==> config.mk <==
export PLATFORM = asap7
export DESIGN_NAME = counter
export DESIGN_NICKNAME = d
export VERILOG_FILES = /design/src/rtl/counter.sv
export SDC_FILE = /design/constraint.sdc
export NUM_CORES = 1
export LEC_CHECK = 0
export BUFFER_PORTS_ARGS = -buffer_cell BUFx2_ASAP7_75t_R
export CAP_MARGIN = 20
export CORE_AREA = 1 1 5.1 5.3
export CORNER = BC
export CTS_CLUSTER_SIZE = 16
export DETAILED_ROUTE_END_ITERATION = 16
export DIE_AREA = 0 0 6.1 6.3
export PLACE_DENSITY = 0.62
export SETUP_SLACK_MARGIN = 10.0
export SYNTH_ARGS = -nofsm -noshare
export SYNTH_HDL_FRONTEND = slang
export SYNTH_SLANG_ARGS = --single-unit
==> constraint.sdc <==
# times in ps, capacitances in fF
create_clock -name clk -period 130 [get_ports clk]
set_input_delay 26 -clock clk [delete_from_list [all_inputs] [get_ports clk]]
set_output_delay 26 -clock clk [all_outputs]
set_load 5 [all_outputs]
==> src/rtl/counter.sv <==
// counter: wrapping up counter INIT..MAX by STEP; ports: out (count register), clk (rising edge), reset (async, active-low)
module counter #(
    parameter int    WIDTH = 8,
    parameter longint INIT = 0,
    parameter longint STEP = 1,
    parameter longint MAX  = (64'd1 << WIDTH) - 1
) (
    output logic [WIDTH-1:0] out,
    input  logic             clk,
    input  logic             reset
);
    localparam longint FULL = (64'd1 << WIDTH) - 1;
    if (WIDTH < 1 || WIDTH > 32) begin : g_bad_width
        $error("counter: WIDTH must be 1..32");
    end
    if (MAX > FULL || INIT > MAX) begin : g_bad_range
        $error("counter: need INIT <= MAX <= 2**WIDTH-1");
    end
    if (STEP < 1 || STEP > MAX) begin : g_bad_step
        $error("counter: STEP must be 1..MAX");
    end
    localparam logic [63:0] INIT_V = 64'(INIT);
    localparam logic [63:0] STEP_V = 64'(STEP);
    localparam logic [63:0] MAX_V  = 64'(MAX);
    localparam logic [WIDTH:0] init_w = INIT_V[WIDTH:0];
    localparam logic [WIDTH:0] step_w = STEP_V[WIDTH:0];
    localparam logic [WIDTH:0] max_w  = MAX_V[WIDTH:0];
    logic [WIDTH:0] sum;
    logic [WIDTH:0] nxt;
    always_comb begin
        sum = {1'b0, out} + step_w;
        nxt = (sum <= max_w) ? sum : init_w + (sum - max_w - 1'b1);
    end
    always_ff @(posedge clk or negedge reset) begin
        if (!reset) out <= init_w[WIDTH-1:0];
        else        out <= nxt[WIDTH-1:0];
    end
endmodule

# Yosys cells after proc, flatten, opt, wreduce, memory -nomap -nowiden
# Index checks and enable logic that the tools add are counted.
[word_totals]
in_bits = 2
regBits = 8
output_inout_bits = 8
[classes]
mux = 1
n_addsub = 3
order_cmp = 1
[ops]
columns = ["op", "count"]
rows = [
  ["8-bit by 1-bit adder with 9-bit output, second input constant", 1],
  ["9-bit by 8-bit less-or-equal comparator with 1-bit output, second input constant", 1],
  ["8-bit 2-to-1 mux", 1],
  ["8-bit by 1-bit subtractor with 8-bit output, second input constant", 1],
  ["8-bit subtractor, second input constant", 1],
]

# Logic depth before layout (Yosys ltp)
# Gate-level depths: netlist of the first run.
[logic_depth]
ltp_word = 4
ltp_mapped = 3

# Worst setup path before layout of the first run
# No wires, ideal clock.
[synth_timing]
kind = "reg2reg"
start = "register out[0]"
end = "register out[7]"
stages_incl_launch_ff = 4
period_less_slack_ps = 141.5
setup_slack_ps = -11.5
path_buffers = 0
required_time_ps = 114.4
arrival_time_ps = 126.0
cell_sequence = "DFFASRHQNx1 OR5x1 OR3x1 XNOR2x1"
[synth_between]
elab_chain_cells = 4
elab_cells_between_ends = 5
cone_classes = "add/sub: 3; order compare: 1; mux: 1"
[synth_lines]
columns = ["element", "line_no", "text"]
rows = [
  ["from (decl)", "8", "output logic [WIDTH-1:0] out,"],
  ["from (signal assigned)", "35", "if (!reset) out <= init_w[WIDTH-1:0];"],
  ["from (signal assigned)", "36", "else out <= nxt[WIDTH-1:0];"],
  ["8-bit by 1-bit adder with 9-bit output (*)", "31", "sum = {1'b0, out} + step_w;"],
  ["8-bit subtractor", "32", "nxt = (sum <= max_w) ? sum : init_w + (sum - max_w - 1'b1);"],
  ["8-bit by 1-bit subtractor with 8-bit output", "32", ""],
  ["8-bit 2-to-1 mux (*)", "32", ""],
  ["via nxt[7]", "29", "logic [WIDTH:0] nxt;"],
]
# Mark *: on every way through the listed nets, which the timed path passes. The rest lies on a longest branch.

# Final worst setup path of the first run
[layout_timing]
start = "register out[0]"
end = "output out[0]"
# No word-level cell between the ends.

==> results of run 1 <==
## synth_stat cells
master       instances
OR2x2                1
TIEHIx1              1
AO21x1               1
OR5x1                1
OAI21x1              1
XNOR2x2              3
XOR2x2               1
OR3x1                2
AND2x2               2
DFFASRHQNx1          8
INVx1                8
XNOR2x1              1
## cells by family (layout without fill, tap and decap cells)
logic type / after synthesis / in the layout / synth area share, %
DFF: 8 / 8 / 60.64
buffers and inverters: 8 / 41 / 6.997
and+or+nand+nor: 6 / 6 / 11.08
xor gates and xnor gates: 5 / 5 / 16.33
AOI/OAI and AO/OA: 2 / 2 / 4.082
other: 1 / 8 / 0.8746
## power groups by stage
| stage | registers (W) | logic, W | clock network (W) |
|---|---|---|---|
| after floorplan | 0.0000640 | 0.00000213 | 0 |
| after global placement | 0.0000639 | 0.00000443 | 0 |
| after detailed placement | 0.0000639 | 0.00000447 | 0 |
| after CTS | 0.0000626 | 0.00000513 | 0.0000617 |
| after global routing | 0.0000625 | 0.00000570 | 0.0000659 |
| final | 0.0000626 | 0.00000521 | 0.0000618 |
## worst max-delay path, stage by stage (launching register included)
cell and delay, ps:
DFFASRHQNx1 43, BUFx3 18, BUFx6f 13, INVx4 5
BUFx6f 12
## metrics by stage
stage / cells / setup slack, ps / hold slack (ps) / instance area, um^2
CTS: 96 / -14.55 / 6.763 / 9.142
finish: 100 / -14.89 / 6.232 / 9.579
detailed placement: 83 / -6.812 / 31.18 / 7.450
floorplan: 37 / -10.02 / 9.097 / 5.307
global placement: 83 / -4.897 / 31.19 / 7.450
global route: 100 / -19.03 / 7.128 / 9.579
## cells in the final DEF, fill, tap and decap left out, types with 2 or more instances in the layout
cell type and count:
BUFx2 5, TIEHIx1 8, BUFx6f 7, XNOR2x2 3
INVx4 2, INVx1 3, INVx2 2, DFFASRHQNx1 8
AND2x2 2, OR3x1 2, BUFx3 20
## metal layers
metal  track usage, %  vias up  wire, um
M2              6.367      217        33
M3              5.858       19        47
M7                  0        -         0
M1                  -      159         -
M6                  0        0         0
M4              2.638        6        11
M5              2.176        0         3
## area by class of cell
| type | instances | area, um^2 | area share, % |
|---|---|---|---|
| clock buffer | 3 | 0.2187 | 2.283 |
| multi-input combinational | 13 | 1.575 | 16.44 |
| tie | 8 | 0.3499 | 3.653 |
| tap | 30 | 0.8748 | 9.132 |
| sequential | 8 | 3.033 | 31.66 |
| inverter | 8 | 0.4957 | 5.175 |
| timing repair buffer | 30 | 3.033 | 31.66 |
## worst max path at each step
stage | cells after the start | start | to | slack (ps)
after global placement | 4 | out[2] | out[4] | -5
final | 4 | out[0] | out[0] | -15
after detailed placement | 4 | out[2] | out[4] | -7
after global routing | 4 | out[0] | out[0] | -19
after floorplan | 3 | out[0] | out[7] | -10
after CTS | 4 | out[1] | out[1] | -15
## timing repair
| action | CTS | global route |
|---|---|---|
| setup endpoints to repair | 14 | 14 |
| pin swaps | 4 | 3 |
| hold buffers | 1 | 0 |
| setup buffers | 9 | 4 |
| hold endpoints to repair | 8 | 0 |
| resized for setup | 28 | 4 |
==> results.cfg, run 1 <==
[clocking]
cts_max_level = 1
max-clock-path-buffers = 2
cts_tree = built
clock_sinks = 8
cts_root_buf = BUFx2
cts_buffers = 3
clk_pin_slew_ps = 12
clk_latency_ps = 27

[synthesis]
ys_seq_area_share_pct = 60.64
synth_cell_types = 12
ys_ff_latch = 8
yosys_warnings = 1
syn_area_per_cell_um2 = 0.1667
syn_inst = 30
synth_area_leaders = DFFASRHQNx1, XNOR2x2, INVx1, AND2x2, OR3x1
syn_area_um2 = 5.001
synth_top_area_cell = DFFASRHQNx1
synth_top_area_share_pct = 60.64

[floorplan]
num_io_pins = 10
dieHeight_um = 6.300
dieArea_um2 = 38.43
rows = 15
core_area_um2 = 16.40
fp.dieW_um = 6.100
start_util_pct = 30.49

[worst_setup_path]
startpoint_type = flip-flop
crit_type = flip-flop to primary output
r2r-end = out[7]
end_kind = primary output
regToRegSetupSlack_ps = -5
cp.arrival_ps = 119
crit_fanout = 2
r2r-start = out[4]
ff2ff_path_depth = 3
critical_path_required_ps = 104

[pwr]
power.share.clock_pct = 47.7
p_int_w = 0.00009457
sequentialPowerShare_pct = 48.3
ir_drop_mv = 3.278
switching_share_pct = 27.04
leakage_nw = 7.560
p_total_w = 0.0001296
p_switching_w = 0.00003506
comb_power_share_pct = 4.0
power_density_nw_per_um2 = 13530

[sta]
slew-limit-headroom_pct = 91.31
hold_violations = 0
setup_tns_ps = -54.88
max_freq_mhz = 6902
period_share_pct = 111.5
worst_slack_ps = -14.89
period_minus_slack_ps = 144.9
tightest_slew_ps = 27.79
slew_violations = 0
rsz0062_at_grt = yes
skew_ps = 1.513
setup_viol = 10

[final_layout]
reg_top3 = out x8
top_register = out
largest_register_ffs = 8
drive_above_1_share_pct = 64.29
final_util_pct = 58.40
fin_nets = 74
area_growth_pct = 91.54
n_antenna_cell = 0
fillers = 98

[routing]
routed_wirelength_um = 95
drtIter0Drc = 0
viasPerCell = 4.010
final_antenna_net_count = 0
wl_per_cell_um = 0.9500
vias = 401
drc_errors = 0
drt-pass1-iter-count = 1

[run_status]
violations = setup timing
status = complete, but fails checks

[global_routing]
grt_util_all_layers_pct = 3.398
grt_overflow_total = 0
grt_pass1_vias = 394
grt_max_degree = 9
grt_pass1_wl_um = 157

[place]
post-dp-hpwl_um = 65.50
gp_congestion = 0.5083
portBuffers = 9

[run]
maxCapViolCount = 0

[hold_path]
hp-class = primary input to asynchronous set/reset pin
Power figures use the tool's default switching activity.
==> run 2: changes to the inputs <==
- CTS_BUF_LIST: not set -> BUFx16f_ASAP7_75t_R
==> results.cfg, run 2 (synthesis results as in run 1) <==
[sta]
period_minus_slack_ps = 142.9
whs_ps = 11.36
period_share_pct = 109.9
setup_viol = 10
setup_tns_ps = -43.78
tightest_slew_ps = 26.79
skew_ps = 0.6498
slew-limit-headroom_pct = 91.63
hold_violations = 0
max_freq_mhz = 6996
worst_slack_ps = -12.93
rsz0062_at_grt = yes
slew_violations = 0

[worst_setup_path]
r2r-end = out[6]
cp_cell_sequence = BUFx3 > BUFx6f > INVx4 > BUFx6f
cp.arrival_ps = 117
cp_top_family = buffers and inverters
crit_type = flip-flop to primary output
regToRegSetupSlack_ps = -5
cp_common_cell = BUFx6f
crit_fanout = 2
cp.depth = 4
max_stage_delay_ps = 41
startpoint_type = flip-flop
critical_path_required_ps = 104
path_buf_inv = 4
r2r-start = out[4]
ff2ff_path_depth = 4
end_kind = primary output
slowest_stage = DFFASRHQNx1

[routing]
viasPerCell = 3.879
dr_wl_m3_um = 49
drc_errors = 0
wl_per_cell_um = 0.9899
routed_wirelength_um = 98
wl_m4_um = 13
drt-pass1-iter-count = 2
final_antenna_net_count = 0
drtIter0Drc = 2
wl_m2_um = 30
vias = 384

[final_layout]
layout_common_cells = BUFx3, DFFASRHQNx1, TIEHIx1
fin_nets = 73
final_common_cell = BUFx3
fillers = 94
multiInputGateArea_um2 = 1.575
largest_register_ffs = 8
reg_top3 = out x8
final_util_pct = 62.22
area_growth_pct = 104.1
drive_above_1_share_pct = 63.77
top_register = out
n_antenna_cell = 0
seq_area_um2 = 3.033

[floorplan]
num_io_pins = 10
start_util_pct = 30.49
dieArea_um2 = 38.43
dieHeight_um = 6.300
core_area_um2 = 16.40
fp.dieW_um = 6.100
rows = 15

[clocking]
cts_tree = built
clk_pin_slew_ps = 6
cts_buffers = 3
max-clock-path-buffers = 2
cts_root_buf = BUFx16f
clock_sinks = 8
cts_max_level = 1
clk_latency_ps = 27

[pwr]
p_total_w = 0.0003274
comb_power_share_pct = 1.6
ir_drop_mv = 9.692
switching_share_pct = 16.39
power.share.clock_pct = 79.1
p_switching_w = 0.00005364
p_int_w = 0.0002737
sequentialPowerShare_pct = 19.3
power_density_nw_per_um2 = 32080
leakage_nw = 8.182

[place]
post-dp-hpwl_um = 65.50
pre_cts_ws_ps = -6.812
gp_congestion = 0.5083
portBuffers = 9

[global_routing]
grt_util_all_layers_pct = 3.649
grt_max_degree = 9
grt_pass1_vias = 403
grt_pass1_wl_um = 159
grt_overflow_total = 0

[hold_path]
hp-class = primary input to asynchronous set/reset pin

[run_status]
status = complete, but fails checks
violations = setup timing

[run]
maxCapViolCount = 0
[run 2: changes by cell type in the layout (fill, tap and decap cells not counted)]
cell,before,now
BUFx6f,7,6
BUFx3,20,19
BUFx2,5,2
BUFx4f,1,2
BUFx16f,0,3
[run 2: worst max-delay path by stage]
stage	startpoint	to	slack (ps)
4_1_cts	out[1]	out[1]	-13
3_5_place_dp	out[2]	out[4]	-7
5_1_grt	out[0]	out[0]	-17
2_1_floorplan	out[0]	out[7]	-10
3_3_place_gp	out[2]	out[4]	-5
6_report	out[0]	out[0]	-13
[run 2: through the flow]
step,cells,area (um^2)
detailed placement,83,7.450
finish,99,10.21
floorplan,37,5.307
global route,99,10.21
CTS,95,9.798
global placement,83,7.450
[run 2: repair_timing]
item,in CTS,in global routing
endpoints found under the setup margin,14,13
setup buffers,8,4
hold buffers,1,0
gates resized for setup,28,3
endpoints found under the hold margin,8,0
pin swaps,2,4
[run 2: worst reg2reg max path, stage delays in order (launching register included)]
cell,delay [ps]
DFFASRHQNx1,41
OR5x1,40
BUFx3,17
OAI21x1,8
AND2x2,14
[run 2: routing by layer]
| layer | GRT usage [%] | up-vias | part of all wire (%) |
|---|---|---|---|
| M5 | 2.503 | 0 | 4.1 |
| M2 | 6.054 | 203 | 31 |
| M7 | 0 | - | 0 |
| M4 | 4.014 | 7 | 13 |
| M1 | - | 157 | - |
| M3 | 5.940 | 17 | 50 |
| M6 | 0 | 0 | 0 |
[run 2: power groups by stage]
stage,Combinational [W],Clock (W),Sequential [W]
finish,0.00000518,0.000259,0.0000632
global route,0.00000571,0.000266,0.0000632
CTS,0.00000513,0.000260,0.0000632
detailed placement,0.00000447,0,0.0000639
global placement,0.00000443,0,0.0000639
floorplan,0.00000213,0,0.0000640
[run 2: layout make-up]
class / count / area share, %
sequential: 8 / 29.71
timing repair buffer: 29 / 28.57
multi-input combinational: 13 / 15.43
clock buffer: 3 / 9.429
tap: 30 / 8.571
inverter: 8 / 4.857
tie: 8 / 3.429
==> run 3: changes to the inputs <==
- SKIP_LAST_GASP: not set -> 1
==> results.cfg, run 3 (synthesis results as in run 1) <==
[sta]
slew-limit-headroom_pct = 91.63
period_share_pct = 110.0
max_freq_mhz = 6996
setup_viol = 10
worst_slack_ps = -12.94
slew_violations = 0
whs_ps = 11.36
rsz0062_at_grt = yes
hold_violations = 0
period_minus_slack_ps = 142.9
tightest_slew_ps = 26.79
skew_ps = 0.6506

[worst_setup_path]
ff2ff_path_depth = 4
cp_cell_sequence = BUFx3 > BUFx6f > INVx4 > BUFx6f
slowest_stage = DFFASRHQNx1
max_stage_delay_ps = 41
critical_path_required_ps = 104
startpoint_type = flip-flop
cp_common_cell = BUFx6f
end_kind = primary output
regToRegSetupSlack_ps = -5
crit_fanout = 2
crit_type = flip-flop to primary output
r2r-start = out[4]
cp.arrival_ps = 117
r2r-end = out[6]

[routing]
dr_wl_m3_um = 49
wl_m4_um = 13
wl_m2_um = 30
routed_wirelength_um = 98
drc_errors = 0
drt-pass1-iter-count = 2
final_antenna_net_count = 0
viasPerCell = 3.859
vias = 382
drtIter0Drc = 2
wl_per_cell_um = 0.9899

[run_status]
violations = setup timing
status = complete, but fails checks

[clocking]
clk_pin_slew_ps = 6
cts_tree = built
clock_sinks = 8
clk_latency_ps = 27
cts_buffers = 3
cts_max_level = 1
cts_root_buf = BUFx16f
max-clock-path-buffers = 2

[final_layout]
reg_top3 = out x8
top_register = out
fillers = 95
n_antenna_cell = 0
final_common_cell = BUFx3
fin_nets = 73
largest_register_ffs = 8
multiInputGateArea_um2 = 1.575
layout_common_cells = BUFx3, DFFASRHQNx1, TIEHIx1
drive_above_1_share_pct = 63.77
seq_area_um2 = 3.033
area_growth_pct = 104.1
final_util_pct = 62.22

[place]
portBuffers = 9
gp_congestion = 0.5083
post-dp-hpwl_um = 65.50

[floorplan]
dieHeight_um = 6.300
dieArea_um2 = 38.43
num_io_pins = 10
fp.dieW_um = 6.100
start_util_pct = 30.49
core_area_um2 = 16.40
rows = 15

[pwr]
leakage_nw = 8.182
ir_drop_mv = 9.692
power_density_nw_per_um2 = 32070

[global_routing]
grt_max_degree = 9
grt_pass1_vias = 403
grt_util_all_layers_pct = 3.649
grt_pass1_wl_um = 159
grt_overflow_total = 0

[hold_path]
hp-class = primary input to asynchronous set/reset pin

[run]
maxCapViolCount = 0
run 3: cell counts in the layout (fill, tap and decap cells not counted):
No cell type changed its count.
run 3: worst max-delay path by stage:
stage	start	endpoint	cells after the start
after floorplan	out[0]	out[7]	3
after global placement	out[2]	out[4]	4
after detailed placement	out[2]	out[4]	4
after CTS	out[0]	out[0]	4
after global routing	out[0]	out[0]	4
final	out[0]	out[0]	4
run 3: critical path, delay by kind of cell (launching register included):
kind                   cells  cell delay (ps)
DFF                        1               41
buffers and inverters      4               48
run 3: where the power goes:
group,total (W),switching [W],internal (W)
combinational,0.00000518,0.00000412,0.00000105
clock,0.000259,0.0000495,0.000209
sequential,0.0000632,0,0.0000632
run 3: cell type report:
cell class              instances  area share [%]
repair buffers                 29           28.57
multi-input cells              13           15.43
tie cells                       8           3.429
flip-flops and latches          8           29.71
inverters                       8           4.857
well taps                      30           8.571
clock buffers                   3           9.429
run 3: stage by stage:
stage	instances	setup WS, ps	power [W]	area, um^2	TNS, ps
2_1_floorplan	37	-10.02	0.00006609	5.307	-17.25
6_report	99	-12.94	0.0003274	10.21	-43.73
5_1_grt	99	-16.50	0.0003345	10.21	-75.98
3_3_place_gp	83	-4.897	0.00006837	7.450	-8.741
4_1_cts	95	-12.67	0.0003282	9.783	-42.89
3_5_place_dp	83	-6.812	0.00006841	7.450	-11.69
run 3: what timing repair did:
item,CTS,global route
hold buffers,1,0
gates resized for setup,27,4
pin swaps,2,4
setup buffers,8,4
hold endpoints to repair,8,0
setup endpoints to repair,14,13
run 3: metal layers:
metal	share of wire (%)	vias to the layer above	GRT usage [%]
M5	4.1	0	2.503
M6	0	0	0
M3	50	15	5.940
M1	-	157	-
M2	31	203	6.054
M4	13	7	4.014
M7	0	-	0
